`config.mk`:
```
export PLATFORM = ihp-sg13g2
export DESIGN_NAME = ni_apb_responder
export DESIGN_NICKNAME = d
export VERILOG_FILES = /design/src/rtl/ni_apb_responder_pkg.sv /design/src/rtl/ni_apb_responder_fifo.sv /design/src/rtl/ni_apb_responder.sv
export SDC_FILE = /design/constraint.sdc
export NUM_CORES = 1
export LEC_CHECK = 0
export BUFFER_PORTS_ARGS = -buffer_cell sg13g2_buf_2
export CAP_MARGIN = 20
export CORE_AREA = 25 25 302 305
export DETAILED_ROUTE_END_ITERATION = 8
export DIE_AREA = 0 0 327 330
export GPL_TIMING_DRIVEN = 0
export PLACE_DENSITY = 0.73
export SLEW_MARGIN = 20
export SYNTH_ARGS = -nofsm -noshare
export SYNTH_HDL_FRONTEND = slang
export SYNTH_HIERARCHICAL = 1
export SYNTH_SLANG_ARGS = --single-unit
```
`constraint.sdc`:
```
create_clock -name i_clk -period 3 [get_ports i_clk]
set_input_delay 0.6 -clock i_clk [delete_from_list [all_inputs] [get_ports i_clk]]
set_output_delay 0.6 -clock i_clk [all_outputs]
set_load 0.01 [all_outputs]
```
`src/rtl/ni_apb_responder_pkg.sv`:
```
// Shared NoC packet definitions and the responder's private types/helpers.

package pa_noc;
  localparam int COORD_W    = 4;
  localparam int APB_ADDR_W = 32;
  localparam int APB_DATA_W = 32;

  typedef struct packed {
    logic                  valid;
    logic                  is_resp;
    logic                  write;
    logic [COORD_W-1:0]    dst_x;
    logic [COORD_W-1:0]    dst_y;
    logic [COORD_W-1:0]    src_x;
    logic [COORD_W-1:0]    src_y;
    logic [APB_ADDR_W-1:0] addr;
    logic [APB_DATA_W-1:0] data;
    logic                  slverr;
  } packet_t;

  localparam int APB_PACKET_WIDTH = $bits(packet_t);
endpackage

package ni_apb_responder_pkg;
  import pa_noc::*;

  typedef enum logic [1:0] {
    ST_IDLE   = 2'd0,
    ST_SETUP  = 2'd1,
    ST_ACCESS = 2'd2,
    ST_RESP   = 2'd3
  } resp_state_e;

  // Only the request fields needed to replay the transfer and route the answer.
  typedef struct packed {
    logic                  write;
    logic [COORD_W-1:0]    src_x;
    logic [COORD_W-1:0]    src_y;
    logic [APB_ADDR_W-1:0] addr;
    logic [APB_DATA_W-1:0] data;
  } req_t;

  // Assemble the response packet for a completed request.
  function automatic packet_t build_resp(input req_t req,
                                         input logic [COORD_W-1:0] my_x,
                                         input logic [COORD_W-1:0] my_y,
                                         input logic [APB_DATA_W-1:0] rdata,
                                         input logic err);
    packet_t p;
    p         = '0;
    p.valid   = 1'b1;
    p.is_resp = 1'b1;
    p.write   = req.write;
    p.dst_x   = req.src_x;
    p.dst_y   = req.src_y;
    p.src_x   = my_x;
    p.src_y   = my_y;
    p.addr    = req.addr;
    if (req.write) begin
      p.data = {APB_DATA_W{1'b0}};
    end else begin
      p.data = rdata;
    end
    p.slverr  = err;
    return p;
  endfunction
endpackage

```
`src/rtl/ni_apb_responder_fifo.sv`:
```
// Synchronous FIFO; pointers carry an extra wrap bit to tell full from empty.

module ni_fifo #(
  parameter int WIDTH = 8,
  parameter int DEPTH = 4
) (
  input  logic             i_clk,
  input  logic             i_arst_n,
  input  logic             i_push,
  input  logic [WIDTH-1:0] i_wdata,
  input  logic             i_pop,
  output logic [WIDTH-1:0] o_rdata,
  output logic             o_full,
  output logic             o_empty
);
  localparam int AW = (DEPTH > 1) ? $clog2(DEPTH) : 1;

  logic [WIDTH-1:0] mem_q [DEPTH];
  logic [AW:0]      wr_ptr_q, wr_ptr_d, rd_ptr_q, rd_ptr_d;
  logic             do_push_s, do_pop_s;

  assign o_empty = (wr_ptr_q == rd_ptr_q);
  assign o_full  = (wr_ptr_q[AW] != rd_ptr_q[AW]) &&
                   (wr_ptr_q[AW-1:0] == rd_ptr_q[AW-1:0]);
  assign o_rdata = mem_q[rd_ptr_q[AW-1:0]];

  // Qualify push/pop; a push into a full FIFO is legal only alongside a pop.
  always_comb begin
    do_pop_s  = i_pop && !o_empty;
    do_push_s = i_push && (!o_full || do_pop_s);
    if (do_push_s) begin
      wr_ptr_d = wr_ptr_q + {{AW{1'b0}}, 1'b1};
    end else begin
      wr_ptr_d = wr_ptr_q;
    end
    if (do_pop_s) begin
      rd_ptr_d = rd_ptr_q + {{AW{1'b0}}, 1'b1};
    end else begin
      rd_ptr_d = rd_ptr_q;
    end
  end

  // Pointer registers.
  always_ff @(posedge i_clk or negedge i_arst_n) begin
    if (!i_arst_n) begin
      wr_ptr_q <= '0;
      rd_ptr_q <= '0;
    end else begin
      wr_ptr_q <= wr_ptr_d;
      rd_ptr_q <= rd_ptr_d;
    end
  end

  // Storage write; contents need no reset since the pointers gate visibility.
  always_ff @(posedge i_clk) begin
    if (do_push_s) begin
      mem_q[wr_ptr_q[AW-1:0]] <= i_wdata;
    end
  end
endmodule

```
`src/rtl/ni_apb_responder.sv`:
```
// Mesh-side APB responder: buffers requests, replays them on APB, returns responses.

module ni_apb_responder
  import pa_noc::*;
  import ni_apb_responder_pkg::*;
#(
  parameter int X_COORD    = 0,
  parameter int Y_COORD    = 0,
  parameter int FIFO_DEPTH = 4
) (
  input  logic                        i_clk,
  input  logic                        i_arst_n,
  input  logic [APB_PACKET_WIDTH-1:0] i_routerToNi,
  output logic [APB_PACKET_WIDTH-1:0] o_niToRouter,
  output logic                        o_psel,
  output logic                        o_penable,
  output logic                        o_pwrite,
  output logic [APB_ADDR_W-1:0]       o_paddr,
  output logic [APB_DATA_W-1:0]       o_pwdata,
  input  logic                        i_pready,
  input  logic [APB_DATA_W-1:0]       i_prdata,
  input  logic                        i_pslverr,
  output logic                        o_overflow,
  output logic                        o_misrouted
);
  localparam logic [COORD_W-1:0] MY_X = COORD_W'(X_COORD);
  localparam logic [COORD_W-1:0] MY_Y = COORD_W'(Y_COORD);
  localparam int REQ_W = $bits(req_t);

  packet_t          in_pkt_s;
  req_t             in_req_s, head_req_s, held_q, held_d;
  logic [REQ_W-1:0] fifo_rdata_s;
  logic             dst_hit_s, accept_s, push_s, pop_s, full_s, empty_s;
  logic             overflow_q, overflow_d, misrouted_q, misrouted_d;
  resp_state_e      state_q, state_d;
  logic             psel_q, psel_d, penable_q, penable_d, pwrite_q, pwrite_d;
  logic [APB_ADDR_W-1:0] paddr_q, paddr_d;
  logic [APB_DATA_W-1:0] pwdata_q, pwdata_d;
  packet_t          resp_pkt_q, resp_pkt_d;
  logic             unused_slverr_s;

  assign in_pkt_s        = packet_t'(i_routerToNi);
  assign head_req_s      = req_t'(fifo_rdata_s);
  assign unused_slverr_s = in_pkt_s.slverr;

  // Classify the incoming packet and update the sticky drop flags.
  always_comb begin
    dst_hit_s   = (in_pkt_s.dst_x == MY_X) && (in_pkt_s.dst_y == MY_Y);
    accept_s    = in_pkt_s.valid && !in_pkt_s.is_resp && dst_hit_s;
    pop_s       = (state_q == ST_IDLE) && !empty_s;
    push_s      = accept_s && (!full_s || pop_s);
    overflow_d  = overflow_q  | (accept_s && full_s && !pop_s);
    misrouted_d = misrouted_q | (in_pkt_s.valid && (in_pkt_s.is_resp || !dst_hit_s));
    in_req_s.write = in_pkt_s.write;
    in_req_s.src_x = in_pkt_s.src_x;
    in_req_s.src_y = in_pkt_s.src_y;
    in_req_s.addr  = in_pkt_s.addr;
    in_req_s.data  = in_pkt_s.data;
  end

  ni_fifo #(.WIDTH(REQ_W), .DEPTH(FIFO_DEPTH)) u_fifo (
    .i_clk    (i_clk),
    .i_arst_n (i_arst_n),
    .i_push   (push_s),
    .i_wdata  (in_req_s),
    .i_pop    (pop_s),
    .o_rdata  (fifo_rdata_s),
    .o_full   (full_s),
    .o_empty  (empty_s)
  );

  // FSM state and held request registers.
  always_ff @(posedge i_clk or negedge i_arst_n) begin
    if (!i_arst_n) begin
      state_q <= ST_IDLE;
      held_q  <= '0;
    end else begin
      state_q <= state_d;
      held_q  <= held_d;
    end
  end

  // Next-state logic; the head of the FIFO is latched as it is popped.
  always_comb begin
    state_d = state_q;
    held_d  = held_q;
    case (state_q)
      ST_IDLE: begin
        if (!empty_s) begin
          state_d = ST_SETUP;
          held_d  = head_req_s;
        end else begin
          state_d = ST_IDLE;
        end
      end
      ST_SETUP:  state_d = ST_ACCESS;
      ST_ACCESS: begin
        if (i_pready) begin
          state_d = ST_RESP;
        end else begin
          state_d = ST_ACCESS;
        end
      end
      ST_RESP:   state_d = ST_IDLE;
      default:   state_d = ST_IDLE;
    endcase
  end

  // Output values for the upcoming state so every output comes straight from a flop.
  always_comb begin
    psel_d    = (state_d == ST_SETUP) || (state_d == ST_ACCESS);
    penable_d = (state_d == ST_ACCESS);
    if (psel_d) begin
      pwrite_d = held_d.write;
      paddr_d  = held_d.addr;
      pwdata_d = held_d.data;
    end else begin
      pwrite_d = 1'b0;
      paddr_d  = {APB_ADDR_W{1'b0}};
      pwdata_d = {APB_DATA_W{1'b0}};
    end
    if (state_d == ST_RESP) begin
      resp_pkt_d = build_resp(held_q, MY_X, MY_Y, i_prdata, i_pslverr);
    end else begin
      resp_pkt_d = '0;
    end
  end

  // Registered APB, response and status outputs.
  always_ff @(posedge i_clk or negedge i_arst_n) begin
    if (!i_arst_n) begin
      psel_q      <= 1'b0;
      penable_q   <= 1'b0;
      pwrite_q    <= 1'b0;
      paddr_q     <= '0;
      pwdata_q    <= '0;
      resp_pkt_q  <= '0;
      overflow_q  <= 1'b0;
      misrouted_q <= 1'b0;
    end else begin
      psel_q      <= psel_d;
      penable_q   <= penable_d;
      pwrite_q    <= pwrite_d;
      paddr_q     <= paddr_d;
      pwdata_q    <= pwdata_d;
      resp_pkt_q  <= resp_pkt_d;
      overflow_q  <= overflow_d;
      misrouted_q <= misrouted_d;
    end
  end

  assign o_psel       = psel_q;
  assign o_penable    = penable_q;
  assign o_pwrite     = pwrite_q;
  assign o_paddr      = paddr_q;
  assign o_pwdata     = pwdata_q;
  assign o_niToRouter = resp_pkt_q;
  assign o_overflow   = overflow_q;
  assign o_misrouted  = misrouted_q;
endmodule

```
Yosys cells after proc, flatten, opt, wreduce, memory -nomap -nowiden. Memory sizes are Yosys's and may differ from the RTL's. Cells that the tools add are included.

Add/subtract/negate cells: 2. Eq/ne operators: 9. Muxes and demuxes: 12. Bitwise logic cells: 3. Reduce and logical (&&, ||, !) cells: 24.

Operator list (count): $mux W73 (2); $mux W32 (3); $mux W84 (1); $logic_and A1 B1 Y1 (11); $eq A2 B2 Y1 const B (4); $logic_not A4 Y1 (2); $pmux W2 S4 (1); $add A3 B1 Y3 const B (2); $logic_not A1 Y1 (5); $mux W1 (5); $eq A2 B1 Y1 const B (2); $logic_or A1 B1 Y1 (4); $eq A3 B3 Y1 (1); $eq A2 B2 Y1 (1); $logic_not A2 Y1 (1); $or A1 B1 Y1 (2); $reduce_and A2 Y1 (1); $ne A1 B1 Y1 (1); $not A1 Y1 (1).

Bits in registers: 234. Bits in writable memories: 292. Bits of input ports: 120. Output and inout port bits: 153. Logic and storage cells: 76. Memories: 1.

Memory list: u_fifo.mem_q (depth 4, width 73, rd ports 1, clocked after memory_dff 0, write ports 1, line ni_apb_responder_fifo.sv:18) `logic [WIDTH-1:0] mem_q [DEPTH];`.

Depth between registers and ports, before layout. Gate-level depths: netlist of run 1.

Depth after elaboration: 8. Mapped depth: 15.

By module. Netlist of run 1, hierarchy kept.

By module, submodules not included: ni_fifo (instances 1, cells an instance 742, area each 24100.7 sq um); ni_apb_responder (instances 1, cells an instance 487, area each 13834.8 sq um).

Least setup slack after synthesis of run 1. OpenSTA, ideal clock, no wires.

Path kind: input to register. Start point: input i_routerToNi[75]. End point: memory u_fifo/mem_q[3][10] (netlist name). Setup time: 0.122 ns. Arrival time: 1.722 ns. Data required time: 2.878 ns. Slack: 1.156 ns. Cell stages on the path: 8. Cells stage by stage: nor4_1 nand4_1 nor2b_1 and4_1 buf_4 buf_16 buf_16 mux2_1.

Longest elaborated chain between the ends: 7.

RTL lines: start, declared (line ni_apb_responder.sv:13) `input logic [APB_PACKET_WIDTH-1:0] i_routerToNi,`; $logic_not A4 Y1 (line ni_apb_responder.sv:48) `dst_hit_s = (in_pkt_s.dst_x == MY_X) && (in_pkt_s.dst_y == MY_Y);`; $logic_and A1 B1 Y1 (line ni_apb_responder.sv:48); $logic_and A1 B1 Y1 (line ni_apb_responder.sv:49) `accept_s = in_pkt_s.valid && !in_pkt_s.is_resp && dst_hit_s;`; $logic_and A1 B1 Y1 (line ni_apb_responder.sv:51) `push_s = accept_s && (!full_s || pop_s);`; via push_s (line ni_apb_responder.sv:33) `logic dst_hit_s, accept_s, push_s, pop_s, full_s, empty_s;`; $logic_and A1 B1 Y1 (line ni_apb_responder_fifo.sv:30) `do_push_s = i_push && (!o_full || do_pop_s);`; $mux W1 (line ni_apb_responder_fifo.sv:56) `if (do_push_s) begin`; $mux W1 (not written as such) (line ni_apb_responder_fifo.sv:57) `mem_q[wr_ptr_q[AW-1:0]] <= i_wdata;`; end, declared (line ni_apb_responder_fifo.sv:18).

The timed path passes the listed nets, and every way through them passes these cells.

Worst setup path in the final report of run 1.
Start point: register u_fifo.wr_ptr_q[0]. End point: memory u_fifo/mem_q[0][44] (netlist name).

Longest elaborated chain between the ends: 8. Elaborated cells between the ends (all ways): 13. Classes of those cells: eq/ne (2); mux (2); reduce/logical (9).

RTL lines: start, declared (line ni_apb_responder_fifo.sv:19) `logic [AW:0] wr_ptr_q, wr_ptr_d, rd_ptr_q, rd_ptr_d;`; start signal, assigned (line ni_apb_responder_fifo.sv:49) `wr_ptr_q <= wr_ptr_d;`; $eq A3 B3 Y1 (*) (line ni_apb_responder_fifo.sv:22) `assign o_empty = (wr_ptr_q == rd_ptr_q);`; via empty_s (line ni_apb_responder.sv:33); $logic_not A1 Y1 (*) (line ni_apb_responder.sv:50) `pop_s = (state_q == ST_IDLE) && !empty_s;`; $logic_and A1 B1 Y1 (*) (line ni_apb_responder.sv:50); via pop_s (line ni_apb_responder.sv:33); $logic_or A1 B1 Y1 / $logic_and A1 B1 Y1 (equally long branches) (line ni_apb_responder.sv:51, ni_apb_responder_fifo.sv:29); $logic_and A1 B1 Y1 / $logic_or A1 B1 Y1 (equally long branches) (line ni_apb_responder.sv:51, ni_apb_responder_fifo.sv:30); $logic_and A1 B1 Y1 (*) (line ni_apb_responder_fifo.sv:30); $mux W1 (*) (line ni_apb_responder_fifo.sv:56); $mux W1 (not written as such) (*) (line ni_apb_responder_fifo.sv:57).

Mark *: on every way through the listed nets, which the timed path passes. The rest lies on a longest branch.

==> results of run 1 <==
[flip-flops by register name, summed over array words and instances, names as in the netlist, 2 cells and up]
name	flops
held_q	73
o_niToRouter	75
o_paddr	32
o_pwdata	32
state_q	2
u_fifo/mem_q	292
u_fifo/rd_ptr_q	3
u_fifo/wr_ptr_q	3
[kinds of logic after synthesis]
| family | Yosys count |
|---|---|
| other | 2 |
| muxes | 438 |
| and+or+nand+nor | 167 |
| buffers and inverters | 92 |
| DFF | 517 |
| AOI/OAI and AO/OA | 4 |
| xor gates and xnor gates | 9 |
[metrics by stage]
step | cell area (um^2) | util (%) | setup slack, ns | hold slack, ns
2_1_floorplan | 40100 | - | 1.16 | 0.254
3_3_place_gp | 42500 | 55.7 | -0.744 | 0.258
3_5_place_dp | 43300 | 56.7 | -0.406 | 0.259
4_1_cts | 47700 | 62.5 | 0.00743 | 0.266
5_1_grt | 47700 | 62.6 | 0.00238 | 0.270
6_report | 47700 | 62.6 | 0.199 | 0.268
[area by class of cell]
cell class | instances | area share [%]
Sequential cell | 517 | 53.1
Tie cell | 300 | 4.56
Timing Repair Buffer | 374 | 6.78
Inverter | 6 | 0.0684
Buffer | 86 | 3.01
Multi-Input combinational cell | 618 | 23.3
Clock buffer | 98 | 9.22
[worst reg2reg max path, stage delays in order (launching register included)]
cell,delay [ns]
dfrbpq_1,0.18
buf_8,0.08
xnor2_1,0.12
nand3b_1,0.11
inv_1,0.07
nor3_2,0.19
buf_2,0.19
buf_2,0.20
buf_2,0.15
buf_1,0.13
inv_1,0.05
nand4_1,0.05
buf_4,0.11
nand4_1,0.16
buf_8,0.13
buf_2,0.20
buf_8,0.14
buf_1,0.22
mux2_1,0.19
[power groups by stage]
stage	Clock (W)	Combinational (W)	Sequential (W)
finish	0.00684	0.00121	0.00965
global route	0.00714	0.00132	0.00966
CTS	0.00688	0.00123	0.00965
detailed placement	0	0.00123	0.00973
global placement	0	0.00112	0.00975
floorplan	0	0.000674	0.00974
[synthesized netlist by cell type (3+ instances only)]
library cell | count | area (um^2)
nand2b_1 | 3 | 27.2
nand4_1 | 5 | 54.4
nor2_1 | 3 | 21.8
and2_1 | 139 | 1260
xnor2_1 | 7 | 102
nand2_1 | 3 | 21.8
buf_4 | 3 | 43.5
mux2_1 | 365 | 6620
dfrbpq_1 | 517 | 25300
buf_2 | 10 | 90.7
nand3_1 | 3 | 27.2
mux4_1 | 73 | 2780
buf_16 | 7 | 318
inv_1 | 6 | 32.7
buf_1 | 35 | 254
buf_8 | 31 | 731
[final timing paths]
| check | from | end | slack (ns) |
|---|---|---|---|
| setup reg to reg | u_fifo/wr_ptr_q[0] | u_fifo/mem_q[0][44] | 0.20 |
| max in group asynchronous | i_arst_n | o_paddr[5] | 1.22 |
| hold / removal | held_q[64] | o_niToRouter[73] | 0.27 |
| hold reg to reg | held_q[64] | o_niToRouter[73] | 0.27 |
| setup / recovery | u_fifo/wr_ptr_q[0] | u_fifo/mem_q[0][44] | 0.20 |
| min in group asynchronous | i_arst_n | u_fifo/wr_ptr_q[0] | 0.93 |
[routing by layer]
layer / wire (um) / GRT usage, %
Metal5: 0 / 0
Metal4: 920 / 0.0830
Metal3: 32200 / 13.9
Metal2: 39500 / 21.7
[layout by cell type, fill, tap and decap left out, drive strengths merged, types with 5 or more instances in the layout]
cell type / n
mux2: 365
mux4: 73
dfrbpq: 517
tiehi: 292
xnor2: 7
buf: 558
tielo: 8
and2: 139
nand4: 5
inv: 6
[timing repair]
action	4_1_cts	5_1_grt
gates resized for setup	7	15
gates cloned	0	0
setup buffers	0	0
setup endpoints to repair	186	146
==> qor.csv, run 1 <==
stage,metric,value,unit
status,status,finished with violations,
status,violated checks,fanout limit,
timing,Slew HR,81.7,%
synthesis,largest family of logic cells by synthesized area,multiplexers,
power_and_ir_drop,leak pwr,2180,nW
cts,Clock H-tree levels,4,
global_routing,gr ovfl total,0,
worst_hold_path,cell depth of the worst hold path,1,
setup_path,Critical Path Stages,18,
run,max_cap viols,0,
synthesis,Synth warnings,4,
cells_and_area,filler instances,3409,
cts,TritonCTS clock tree,built,
timing,Final period util,93.4,%
synthesis,syn avg cell area,30.9,um^2
setup_path,crit start category,flip-flop,
setup_path,worst reg-to-reg path cell count,18,
power_and_ir_drop,sequential share of power,54.5,%
cts,"Hold-fix buffers, CTS",0,
timing,setup TNS,0,ns
synthesis,Post-Syn Area,37900,um^2
power_and_ir_drop,Switching Fraction,16.0,%
placement,placed cells,1901,
cts,CTS Sinks,517,
setup_path,CP Class,reg -> reg,
global_routing,vias in the first global route,13000,
route,drt drc,0,
timing,RSZ-0062 raised after global routing,no,
route,post-DR vias/cell,5.80,
setup_path,Worst EP required,3.29,ns
power_and_ir_drop,clock network power share,38.6,%
route,Routed Antenna Nets,0,
cells_and_area,area of the multi-input gates,11100,um^2
setup_path,Worst Path Arrival,3.09,ns
global_routing,initial antenna violation count,0,
cts,CTS buffer count,82,
synthesis,post-synthesis sequential area ratio,66.8,%
timing,Worst Skew,0.00615,ns
cells_and_area,Sequential cell area,25300,um^2
timing,final setup violation count,0,
route,First DRT Iteration DRCs,420,
route,TritonRoute pass-1 iters,4,
cells_and_area,fin nets,2105,
timing,fin. max-slew vios,0,
synthesis,"FF+latch count, synth",517,
placement,DP HPWL,54800,um
synthesis,compound-gate portion of the synthesized area,0.110,%
synthesis,ys flop type,dfrbpq_1,
route,total wire length,72600,um
cts,CTS root buf,buf_8,
cts,Worst-Skew Late Latency,0.41,ns
timing,final hold viol count,0,
setup_path,slowest CP cell,buf_1,
cells_and_area,area delta synth->final,25.8,%
route,total number of vias,11600,
placement,IO Port Bufs,263,
synthesis,Simple-Gate Fraction of Synth Area,4.08,%
setup_path,critical-path cell list,buf_8 -> xnor2_1 -> nand3b_1 -> inv_1 -> nor3_2 -> buf_2 -> buf_2 -> buf_2 -> buf_1 -> inv_1 -> nand4_1 -> buf_4 -> nand4_1 -> buf_8 -> buf_2 -> buf_8 -> buf_1 -> mux2_1,
synthesis,post-synthesis mux area share,24.8,%
timing,max-fanout violation count,1,
placement,Placer Congestion,0.552,
timing,Fmax,0.357,GHz
setup_path,crit path capture type,flip-flop,
cells_and_area,Final Non-Filler Cells,1999,
synthesis,xor-xnor portion of the synthesized cell area,0.344,%
power_and_ir_drop,Int Power,0.0149,W
setup_path,crit-path max FO,8,
power_and_ir_drop,NetSw,0.00283,W
power_and_ir_drop,Gate power share,6.9,%
global_routing,largest net degree at the start of global routing,17,
floorplan,Core Region,76300,um^2
floorplan,I/O pins,273,
power_and_ir_drop,maximum VDD drop,10.3,mV
setup_path,CP bufs+invs,12,
global_routing,gr usage total,8.72,%
cts,Worst-path clk slew,0.03,ns
timing,Final min period,2.80,ns
setup_path,max incr delay on CP,0.22,ns
global_routing,global-route wire length before repair,106000,um
setup_path,cell family with most CP delay,buffers and inverters,
power_and_ir_drop,Power Dens Cells,371,nW/um^2
floorplan,die area,108000,um^2
floorplan,Die W,327,um
cts,Max clock buf depth,3,
floorplan,Row Count,73,
route,mean routed wirelength per cell,36.3,um
setup_path,CP most frequent cell,buf_2,
timing,Worst Max-Slew Pin Slew,0.459,ns
cells_and_area,antenna cells,0,
floorplan,Initial Util,49.7,%
floorplan,Die Y,330,um
cells_and_area,share of post-route cells with drive strength above 1,21.8,%
synthesis,Syn Inst Count,1229,
power_and_ir_drop,total power,0.0177,W
floorplan,# Taps,0,
worst_hold_path,Hold Crit Class,reg -> reg,
synthesis,unique cell type count in the Yosys netlist,30,
No activity file was read; power rests on OpenSTA's default activity.
==> inputs of run 2 (changes only) <==
--- a/config.mk
+++ b/config.mk
@@ -7,3 +7,2 @@
 export LEC_CHECK = 0
-export BUFFER_PORTS_ARGS = -buffer_cell sg13g2_buf_2
 export CAP_MARGIN = 20
@@ -12,4 +11,6 @@
 export DIE_AREA = 0 0 327 330
+export DONT_BUFFER_PORTS = 1
 export GPL_TIMING_DRIVEN = 0
-export PLACE_DENSITY = 0.73
+export MAX_ROUTING_LAYER = Metal4
+export PLACE_DENSITY = 0.68
 export SLEW_MARGIN = 20
==> constraint.sdc (replaced) <==
create_clock -name i_clk -period 3 [get_ports i_clk]
set_input_delay 0.3 -clock i_clk [delete_from_list [all_inputs] [get_ports i_clk]]
set_output_delay 0.3 -clock i_clk [all_outputs]
set_load 0.01 [all_outputs]
==> run 2 against run 1 <==
  * The flow still finishes with violations (fanout limit)
  * Global-route usage grew 2.8 points
  * Maximum frequency grew 4.2%
  * Die area is the same
  * Routed wire length shrank 5.5%
  * Sequential power grew 0.5%
  * Non-clock buffer count shrank 188
  * Setup slack gained 0.11 ns
  * Design area shrank 1.7%
  * Combinational power shrank 9.9%
  * Clock skew is essentially flat
  * Critical endpoint is now u_fifo/mem_q[0][59]
==> qor.csv, run 2 (synthesis gave the netlist of run 1 again) <==
stage,metric,value,unit,change
timing,final hold viol count,0,,unchanged
timing,Fmax,0.372,GHz,+4.2%
route,First DRT Iteration DRCs,379,,-9.8%
timing,Worst Max-Slew Pin Slew,0.451,ns,-0.00762 ns
global_routing,global-route wire length before repair,102000,um,-4.1%
floorplan,die area,108000,um^2,unchanged
cts,CTS root buf,buf_8,,
route,WL Metal2,37800,um,-4.2%
placement,DP HPWL,50200,um,-8.5%
route,drt drc,0,,unchanged
cells_and_area,"Design Area, Final",46900,um^2,-1.7%
floorplan,Core Region,76300,um^2,unchanged
run,max_cap viols,0,,unchanged
route,post-DR vias/cell,5.94,,+2.5%
cts,Max clock buf depth,3,,unchanged
cells_and_area,final core occ,61.5,%,-1.1 points
global_routing,largest net degree at the start of global routing,226,,+209
timing,fin. max-slew vios,0,,unchanged
cells_and_area,area delta synth->final,23.7,%,
placement,post-place setup slack,-0.563,ns,-0.157 ns
timing,Worst Skew,0.00588,ns,-0.000277 ns
setup_path,crit path capture type,flip-flop,,
route,total wire length,68600,um,-5.5%
floorplan,Die Y,330,um,unchanged
cts,CTS buffer count,82,,unchanged
timing,Final min period,2.69,ns,-0.114 ns
timing,final setup violation count,0,,unchanged
cells_and_area,"commonest non-fill, non-tap cells in the layout","dfrbpq_1, mux2_1, tiehi",,
route,total number of vias,10800,,-7.1%
setup_path,crit-path max FO,8,,unchanged
global_routing,vias in the first global route,12500,,-4.4%
cts,Worst-Skew Late Latency,0.41,ns,about the same
floorplan,Initial Util,49.7,%,unchanged
placement,Placer Congestion,0.701,,+27%
cells_and_area,antenna cells,0,,unchanged
placement,Placed Area,40600,um^2,-6.2%
timing,Worst Slack Setup Final,0.312,ns,+0.114 ns
route,routed wl Metal3,30300,um,-5.8%
status,status,finished with violations,,
floorplan,Row Count,73,,unchanged
cts,Clock H-tree levels,4,,unchanged
power_and_ir_drop,leak pwr,2260,nW,+3.7%
timing,Final period util,89.6,%,-3.8 points
floorplan,Die W,327,um,unchanged
setup_path,Worst EP required,3.29,ns,about the same
cts,TritonCTS clock tree,built,,
cells_and_area,fin nets,1917,,-8.9%
worst_hold_path,Hold Crit Class,in -> async,,
timing,Slew HR,82.0,%,+0.30 points
power_and_ir_drop,total power,0.0176,W,-0.72%
floorplan,I/O pins,273,,unchanged
route,TritonRoute pass-1 iters,4,,unchanged
route,mean routed wirelength per cell,37.9,um,+4.3%
cts,Worst-path clk slew,0.02,ns,about the same
global_routing,initial antenna violation count,0,,unchanged
setup_path,Worst Path Arrival,2.98,ns,-0.11 ns
global_routing,gr ovfl total,0,,unchanged
cells_and_area,"most common cell after layout, fill and taps aside",dfrbpq_1,,
status,violated checks,fanout limit,,
route,Routed Antenna Nets,0,,unchanged
power_and_ir_drop,maximum VDD drop,5.90,mV,-43%
floorplan,# Taps,0,,unchanged
power_and_ir_drop,Power Dens Cells,375,nW/um^2,+0.98%
setup_path,crit start category,flip-flop,,
setup_path,CP Class,reg -> reg,,
global_routing,gr usage total,11.5,%,+2.8 points
placement,IO Port Bufs,0,,-100%
cells_and_area,max FFs per register,292,,unchanged
cells_and_area,share of post-route cells with drive strength above 1,9.44,%,-12 points
cts,CTS Sinks,517,,unchanged
route,Routed Metal4 length,453,um,-51%
timing,max-fanout violation count,1,,unchanged
## run 2: cell count changes in the layout (fill, tap and decap cells not counted), sizes merged
cell,change
dlygate4sd3,+114
buf,-302
## run 2: area by class of cell
cell class              instances  area [um^2]
flip-flops and latches        517        25300
plain buffers                  86         1440
tie cells                     300         2180
inverters                       6         32.7
fillers                      3253        29400
repair buffers                186         2430
multi-input cells             618        11100
clock buffers                  98         4400
## run 2: repair_timing
action	4_1_cts	5_1_grt
pin swaps	0	1
resized for setup	11	11
endpoints found under the setup margin	181	168
setup buffers	0	1
hold buffers	113	1
endpoints found under the hold margin	321	1
## run 2: critical path: stages (launching register included)
cell      delay, ns
dfrbpq_1       0.19
buf_8          0.09
xnor2_1        0.12
nand3b_1       0.21
inv_1          0.11
nor3_2         0.06
buf_2          0.12
buf_2          0.17
buf_2          0.13
buf_1          0.12
inv_1          0.04
nand4_1        0.09
buf_4          0.11
nand4_1        0.07
buf_8          0.10
buf_2          0.21
buf_8          0.14
buf_1          0.26
mux2_1         0.23
## run 2: routing by layer
| layer | vias to the layer above | GRT usage (%) | share of wire, % |
|---|---|---|---|
| Metal5 | - | - | 0 |
| Metal2 | 5020 | 20.6 | 55 |
| Metal4 | 0 | 0.122 | 0.66 |
| Metal1 | 5705 | - | - |
| Metal3 | 39 | 13.3 | 44 |
## run 2: final timing paths
path / endpoint / cells past startpoint / slack (ns) / from
min: held_q[18] / 0 / 0.03 / i_arst_n
min in group i_clk: o_overflow / 2 / 0.07 / i_routerToNi[83]
max: u_fifo/mem_q[0][59] / 18 / 0.31 / u_fifo/rd_ptr_q[0]
max reg2reg: u_fifo/mem_q[0][59] / 18 / 0.31 / u_fifo/rd_ptr_q[0]
max in group asynchronous: held_q[47] / 0 / 2.80 / i_arst_n
min reg2reg: o_niToRouter[58] / 1 / 0.26 / held_q[57]
## run 2: where the power goes
group / internal (W) / switching, W
combinational: 0.000560 / 0.000526
sequential: 0.00961 / 0.0000960
clock: 0.00469 / 0.00210
total: 0.0149 / 0.00272
## run 2: per-stage QoR
stage,std cells,TNS [ns],hold slack [ns]
final,1811,0,0.0266
after global routing,1811,-0.00486,0.0198
after CTS,1809,0,0.000959
after detailed placement,1598,-49.76,0.258
after global placement,1527,0,0.258
after floorplan,1527,0,0.254
